===== src/rtl/fnd_display_scheduler.sv =====
// Picks which game value the 4-digit FND shows: rotating player scores,
// a held dice roll, or a sticky winner banner, as a registered 14-bit count.
module fnd_display_scheduler #(
  parameter int unsigned ROTATE_CYCLES = 200_000_000,
  parameter int unsigned HOLD_CYCLES   = 150_000_000
) (
  input  logic        clk,
  input  logic        rst,
  input  logic [13:0] score_p1,
  input  logic [13:0] score_p2,
  input  logic        dice_valid,
  input  logic [2:0]  dice_value,
  input  logic        win_valid,
  input  logic [1:0]  win_player,
  input  logic        restart,
  output logic [13:0] count_reg,
  output logic [2:0]  disp_src
);

  localparam int unsigned DWELL_MAX = (ROTATE_CYCLES > HOLD_CYCLES) ? ROTATE_CYCLES : HOLD_CYCLES;
  localparam int unsigned DW        = (DWELL_MAX > 2) ? $clog2(DWELL_MAX) : 1;
  localparam int unsigned CW        = 14;

  localparam logic [DW-1:0] ROT_LAST  = DW'(ROTATE_CYCLES - 1);
  localparam logic [DW-1:0] HOLD_LAST = DW'(HOLD_CYCLES - 1);

  typedef enum logic [2:0] {
    S_IDLE = 3'd0,
    S_P1   = 3'd1,
    S_P2   = 3'd2,
    S_DICE = 3'd3,
    S_WIN  = 3'd4
  } state_e;

  state_e          state, state_nxt;
  logic [DW-1:0]   dwell, dwell_nxt;
  logic            resume, resume_nxt;       // 0: back to P1, 1: back to P2
  logic [2:0]      dice_latched, dice_nxt;
  logic [1:0]      winner_latched, winner_nxt;
  logic [CW-1:0]   count_nxt;

  logic dice_ok;
  logic win_ok;

  // Out-of-range dice values and winner IDs are dropped as if no pulse arrived
  assign dice_ok = dice_valid && (dice_value != 3'd0) && (dice_value != 3'd7);
  assign win_ok  = win_valid && ((win_player == 2'd1) || (win_player == 2'd2));

  function automatic logic [CW-1:0] sat999(input logic [CW-1:0] s);
    return (s > CW'(999)) ? CW'(999) : s;
  endfunction

  // State and page bookkeeping registers
  always_ff @(posedge clk or negedge rst) begin
    if (!rst) begin
      state          <= S_IDLE;
      dwell          <= '0;
      resume         <= 1'b0;
      dice_latched   <= '0;
      winner_latched <= '0;
    end else begin
      state          <= state_nxt;
      dwell          <= dwell_nxt;
      resume         <= resume_nxt;
      dice_latched   <= dice_nxt;
      winner_latched <= winner_nxt;
    end
  end

  // Next state; event priority is restart > win > dice > dwell expiry
  always_comb begin
    state_nxt  = state;
    dwell_nxt  = dwell;
    resume_nxt = resume;
    dice_nxt   = dice_latched;
    winner_nxt = winner_latched;

    case (state)
      S_IDLE: begin
        state_nxt = S_P1;
        dwell_nxt = '0;
      end
      S_WIN: begin
        if (restart) begin
          state_nxt  = S_P1;
          dwell_nxt  = '0;
          winner_nxt = '0;
        end
      end
      default: begin
        if (restart) begin
          state_nxt = S_P1;
          dwell_nxt = '0;
        end else if (win_ok) begin
          state_nxt  = S_WIN;
          dwell_nxt  = '0;
          winner_nxt = win_player;
        end else if (dice_ok) begin
          state_nxt = S_DICE;
          dwell_nxt = '0;
          dice_nxt  = dice_value;
          if (state != S_DICE) resume_nxt = (state == S_P2);
        end else if (state == S_DICE) begin
          if (dwell == HOLD_LAST) begin
            state_nxt = resume ? S_P2 : S_P1;
            dwell_nxt = '0;
          end else begin
            dwell_nxt = dwell + DW'(1);
          end
        end else if (dwell == ROT_LAST) begin
          state_nxt = (state == S_P1) ? S_P2 : S_P1;
          dwell_nxt = '0;
        end else begin
          dwell_nxt = dwell + DW'(1);
        end
      end
    endcase
  end

  // Display value for the page being entered; scores are live, not latched
  always_comb begin
    count_nxt = '0;
    case (state_nxt)
      S_P1:    count_nxt = CW'(1000) + sat999(score_p1);
      S_P2:    count_nxt = CW'(2000) + sat999(score_p2);
      S_DICE:  count_nxt = CW'(dice_nxt);
      S_WIN: begin
        if (winner_nxt == 2'd1)      count_nxt = CW'(1111);
        else if (winner_nxt == 2'd2) count_nxt = CW'(2222);
        else                         count_nxt = '0;
      end
      default: count_nxt = '0;
    endcase
  end

  // Output registers
  always_ff @(posedge clk or negedge rst) begin
    if (!rst) begin
      count_reg <= '0;
      disp_src  <= 3'd0;
    end else begin
      count_reg <= count_nxt;
      disp_src  <= 3'(state_nxt);
    end
  end

endmodule


===== config.mk =====
export PLATFORM = ihp-sg13g2
export DESIGN_NAME = fnd_display_scheduler
export DESIGN_NICKNAME = d
export VERILOG_FILES = /design/src/rtl/fnd_display_scheduler.sv
export SDC_FILE = /design/constraint.sdc
export NUM_CORES = 1
export LEC_CHECK = 0
export ABC_CLOCK_PERIOD_IN_PS = 3700
export BUFFER_PORTS_ARGS = -buffer_cell sg13g2_buf_2
export CELL_PAD_IN_SITES_DETAIL_PLACEMENT = 1
export CELL_PAD_IN_SITES_GLOBAL_PLACEMENT = 1
export CORE_MARGIN = 20
export CORE_UTILIZATION = 48
export DETAILED_ROUTE_END_ITERATION = 8
export PLACE_DENSITY_LB_ADDON = 0.15
export SLEW_MARGIN = 5
export SYNTH_ARGS = -nofsm -noshare
export SYNTH_HDL_FRONTEND = slang
export SYNTH_SLANG_ARGS = --single-unit

===== constraint.sdc =====
create_clock -name clk -period 3.7 [get_ports clk]
set_clock_uncertainty 0.05 [all_clocks]
set_input_delay 0.37 -clock clk [delete_from_list [all_inputs] [get_ports clk]]
set_output_delay 0.37 -clock clk [all_outputs]
set_load 0.02 [all_outputs]

==> results of run 1 <==
[worst paths after layout]
kind,end,cells after the start,start
min in group asynchronous,count_reg[4]$_DFF_PN0_,1,rst
max in group asynchronous,dwell[26]$_DFFE_PN0P_,4,rst
min reg2reg,winner_latched[1]$_DFF_PN0_,2,winner_latched[1]$_DFF_PN0_
max reg2reg,count_reg[1]$_DFF_PN0_,8,dwell[2]$_DFFE_PN0P_
max,count_reg[1]$_DFF_PN0_,8,dwell[2]$_DFFE_PN0P_
min,winner_latched[1]$_DFF_PN0_,2,winner_latched[1]$_DFF_PN0_
[power by group]
part           switching [uW]  internal [uW]  total (uW)
sequential               11.3            753         764
clock                     127           95.5         223
combinational            95.4           64.0         159
[layer usage]
layer   vias up  share of wire, %  track usage (%)
Metal4        2               2.4                0
Metal3       53                43            11.92
Metal1     1527                 -                -
Metal5        -              0.10                0
Metal2     1408                55            20.89
[final cells by class]
cell class	count	area, um2
clock inverter	7	38.10
clock buffer	9	130.6
timing repair buffer	71	609.6
fill	770	4714
tie	2	14.52
inverter	20	108.9
multi-input combinational	294	3006
sequential	49	2400
[placed cells by master, fill, tap and decap left out, drive strengths merged, types with 3 or more instances in the layout]
cell type / count
and2: 7
or2: 5
a21oi: 25
buf: 80
and3: 3
nand3b: 10
nand2b: 11
inv: 27
a221oi: 3
a21o: 4
mux2: 5
xor2: 14
nor3: 7
nor4: 11
dfrbpq: 49
nand3: 17
nor2b: 10
and4: 8
or3: 5
or4: 7
nor2: 29
o21ai: 46
nand4: 22
nand2: 33
xnor2: 10
[per-stage QoR]
stage / power (uW) / utilization (%) / hold WS [ns] / cells
after floorplan: 869.2 / - / 0.2411 / 378
after global placement: 929.5 / 55.70 / 0.2543 / 436
after detailed placement: 934.5 / 55.70 / 0.2645 / 436
after CTS: 1155 / 57.23 / 0.2837 / 452
after global routing: 1193 / 57.23 / 0.2823 / 452
final: 1146 / 57.23 / 0.2807 / 452
[worst min-delay path: stages (launching register included)]
cell,delay [ns]
dfrbpq_1,0.20
a21oi_1,0.07
a21oi_1,0.04
[kinds of logic (layout without fill, tap and decap cells)]
logic type	count (synthesis)	in the layout	synth area share [%]
simple gates	185	185	32.01
compound gates	80	80	13.46
flops	49	49	42.51
buf+inv	33	107	4.113
xor+xnor	24	24	6.170
mux	5	5	1.607
other cells	1	2	0.1285
[cells in the mapped netlist, types with 2 or more instances]
cell	number	area, um2
buf_1	8	58.06
dfrbpq_1	49	2400
or4_2	2	32.66
nor4_1	9	97.98
and4_1	7	101.6
or3_1	3	38.10
nor2_1	29	210.5
xnor2_1	10	145.2
nand3_1	17	154.2
nand2_1	32	232.2
xor2_1	14	203.2
nand3b_1	10	127.0
and2_1	7	63.50
nand2b_1	11	99.79
or2_1	5	45.36
a221oi_1	3	43.55
buf_2	3	27.22
nand4_1	22	239.5
a21o_1	4	50.80
nor4_2	2	43.55
a22oi_1	2	21.70
and3_1	3	38.10
or4_1	5	72.58
or3_2	2	29.03
inv_1	20	108.9
nor3_1	7	63.50
a21oi_1	25	226.8
o21ai_1	46	417.3
mux2_1	5	90.72
nor2b_1	10	90.72
==> run metrics, run 1 <==
delay-heaviest family, CP=simple AND/OR/NAND/NOR gates; Slew Limit Fails=0; Total Wirelength=12470 um; area delta synth->final=11.73%; Tapcell Cnt=0; measured slew at the worst slew-check pin=0.4777 ns; Overflow after GRT=0; final net count=485; post-DP HPWL=10050 um; DRT iter0 DRCs=79; kind of critical path=flip-flop to flip-flop; part of the Yosys area used for sequential elements=42.51%; worst vdd ir=0.001784 V; proportion of layout cells with a drive suffix above 1=15.27%; clock latency on the worst-skew pair=0.24 ns; Setup TNS=0 ns; synth unique cells=35; final hold violations=0; CP max stage delay=0.34 ns; Synth Area per Inst=14.98 um2; crit-path cells=and4_2 -> nand4_1 -> nor4_2 -> a221oi_1 -> a22oi_1 -> buf_1 -> or3_2 -> nand4_1; most used cell, CP=nand4_1; Worst Setup End Kind=flip-flop; initial core utilization=51.23%; CTS tree=built; Post-synth top flop=dfrbpq_1; Pleak=0.2758 uW; Die H=148.5 um; clk root buf=buf_4; H-Tree Depth=3; CP Max Fanout=8; # Post-CTS Setup Buffers=0; DR pass1 iterations=4; vias in the first global route=3097; dpl ws=1.693 ns; ANT cells=0; crit path buf inv count=1; IO Count=55; CTS Buf Count=9; PnR worst setup slack=1.638 ns; status=finished clean; CP arrival=2.11 ns; CTS sink count=49; die width=148.5 um; max capacitance violation total=0; Wirelength per Cell=27.59 um; Port Buffers=52; Total GRT Usage=7.928%; post-cts sizing count=0; antenna violations before repair=0; Die ar.=22040 um2; max FFs per register=28; placement-stage cell area=6140 um2; CTS hold repair buffers=0; clock tree buffer depth=2; global-route wire length before repair=19710 um; largest net degree at the start of global routing=9; Period Utilization, post-route=55.73%; number of synthesized register bits=49; Required @ worst endpoint=3.75 ns; Pwr Density=181.7 nW/um2; register clock-pin slew on the reported worst setup and hold paths=0.05 ns; reg2reg setup slack=1.64 ns; final instance area=6309 um2; HP Class=flip-flop to flip-flop; Rows=27; RSZ-0062 raised after global routing=no; max-fanout violation count=0; min cycle time layout=2.062 ns; DR vias=2990; DR vias/cell=6.615; synthesized instance count=377; CP Launch Type=flip-flop; max frequency=0.4850 GHz; synthesized area=5646 um2; Metal3 Wirelength=5304 um; GP Congestion=0.5365; Core Box Area=11020 um2; endpoints failing setup=0; yosys synthesis warning count=1; slowest CP cell=nor4_2; Rel. slew slack=80.95%; WL Metal4=297 um; Metal2 wire length=6854 um; antenna viol nets, final=0; DRC viols=0
Note: power is estimated with default switching activity, not from simulation.
==> run 2: changes to the inputs <==
- ABC_CLOCK_PERIOD_IN_PS: 3700 -> 2000
- CORE_UTILIZATION: 48 -> 45
- clock period: 3.7 -> 2 ns (I/O delays scaled with it)
==> run 2 against run 1 <==
Net effect: core utilization shrank 2.7 points; clock power grew 80%; total power grew 85%; critical path type unchanged.
==> run metrics, run 2 (synthesis gave the netlist of run 1 again) <==
Required @ worst endpoint=2.06 ns (-1.69 ns); max-fanout violation count=0 (unchanged); GP Congestion=0.5514 (+2.8%); global-route wire length before repair=20560 um (+4.3%); proportion of layout cells with a drive suffix above 1=15.11% (-0.16 points); ANT cells=0 (unchanged); DR vias/cell=6.500 (-1.7%); Wirelength per Cell=27.47 um (-0.44%); DRT iter0 DRCs=161 (+100%); Core Box Area=11840 um2 (+7.4%); clock latency on the worst-skew pair=0.24 ns (about the same); CP Max Fanout=7 (-1); Setup TNS=0 ns (unchanged); CTS hold repair buffers=0 (unchanged); Rows=28 (+3.7%); measured slew at the worst slew-check pin=0.3453 ns (-0.1324 ns); area delta synth->final=14.27%; DRC viols=0 (unchanged); post-DP HPWL=10540 um (+4.9%); final net count=503 (+3.7%); Overflow after GRT=0 (unchanged); DR vias=3055 (+2.2%); final hold violations=0 (unchanged); Period Utilization, post-route=93.05% (+37 points); H-Tree Depth=3 (unchanged); most frequent cells in the layout=53 x buf_2, 49 x dfrbpq_1, 46 x o21ai_1; endpoints failing setup=0 (unchanged); placement-stage cell area=6251 um2 (+1.8%); CP arrival=1.92 ns (-0.19 ns); register clock-pin slew on the reported worst setup and hold paths=0.05 ns (about the same); worst vdd ir=0.002750 V (+54%); CTS tree=built; kind of critical path=flip-flop to flip-flop; Slew Limit Fails=0 (unchanged); largest net degree at the start of global routing=9 (unchanged); IO Count=55 (unchanged); CTS Buf Count=9 (unchanged); Port Buffers=52 (unchanged); final instance area=6452 um2 (+2.3%); Total GRT Usage=7.754% (-0.17 points); Pwr Density=329.2 nW/um2 (+81%); max capacitance violation total=0 (unchanged); Worst Setup End Kind=flip-flop; Rel. slew slack=86.23% (+5.3 points); initial core utilization=47.70% (-3.5 points); Pleak=0.3187 uW (+16%); Die H=152.0 um (+2.4%); HP Class=input port to async pin; antenna violations before repair=0 (unchanged); die width=152.0 um (+2.4%); vias in the first global route=3169 (+2.3%); max frequency=0.5373 GHz (+11%); DR pass1 iterations=4 (unchanged); antenna viol nets, final=0 (unchanged); max FFs per register=28 (unchanged); Tapcell Cnt=0 (unchanged); most common cell after layout, fill and taps aside=buf_2; clk root buf=buf_4; min cycle time layout=1.861 ns (-0.2010 ns); CTS sink count=49 (unchanged); CP Launch Type=flip-flop; clock tree buffer depth=2 (unchanged); Total Wirelength=12910 um (+3.5%); Die ar.=23110 um2 (+4.8%); status=finished clean
-- run 2: cell types whose count changed in the layout (fill, tap and decap cells not counted), sizes merged --
cell | before | now
buf | 80 | 98
-- run 2: worst max-delay path: stages (launching register included) --
cell,delay [ns]
dfrbpq_1,0.24
and4_2,0.23
nand4_1,0.14
buf_1,0.12
nor4_2,0.19
a221oi_1,0.14
a22oi_1,0.22
buf_1,0.19
or3_2,0.13
nand4_1,0.10
-- run 2: stage by stage --
| stage | utilization (%) | total power, uW | setup WS, ns | hold slack [ns] | instances |
|---|---|---|---|---|---|
| final | 54.51 | 2124 | 0.1390 | 0.1255 | 470 |
| after global routing | 54.51 | 2215 | -0.008374 | 0.1073 | 470 |
| after CTS | 54.23 | 2139 | 0.08463 | 0.1195 | 467 |
| after detailed placement | 52.81 | 1738 | 0.1120 | 0.2634 | 451 |
| after global placement | 52.81 | 1727 | 0.1920 | 0.2619 | 451 |
| after floorplan | - | 1608 | 0.3575 | 0.2411 | 378 |
-- run 2: report_power, final --
part           total (uW)  switching (uW)  internal [uW]
combinational         309             186            122
sequential           1410            19.5           1390
clock                 402             226            176
total                2120             431           1690
-- run 2: worst paths after layout --
| check | slack, ns | endpoint | cells past startpoint | start |
|---|---|---|---|---|
| max in group asynchronous | 1.25 | dwell[11]$_DFFE_PN0P_ | 3 | rst |
| hold / removal | 0.13 | count_reg[1]$_DFF_PN0_ | 1 | rst |
| hold reg to reg | 0.28 | dice_latched[2]$_DFF_PN0_ | 1 | dice_latched[2]$_DFF_PN0_ |
| setup reg to reg | 0.14 | count_reg[1]$_DFF_PN0_ | 9 | dwell[2]$_DFFE_PN0P_ |
| setup / recovery | 0.14 | count_reg[1]$_DFF_PN0_ | 9 | dwell[2]$_DFFE_PN0P_ |
| min in group clk | 0.14 | dice_latched[2]$_DFF_PN0_ | 2 | dice_value[2] |
-- run 2: routing by layer --
metal	up-vias	share of wire, %	track usage (%)	wire length (um)
Metal5	-	0	0	0
Metal4	0	1.8	0.09831	227
Metal3	44	43	11.68	5500
Metal2	1441	56	20.27	7182
Metal1	1570	-	-	-
-- run 2: layout make-up --
type | count | area, um2
Clock inverter | 7 | 38.10
Clock buffer | 9 | 130.6
Fill cell | 829 | 5385
Timing Repair Buffer | 89 | 742.1
Inverter | 20 | 108.9
Tie cell | 2 | 14.52
Sequential cell | 49 | 2400
Multi-Input combinational cell | 294 | 3017
-- run 2: repair_timing --
item                                    CTS  global route
setup buffers                             0             3
endpoints found under the setup margin    0             4
gates resized for setup                   0             1
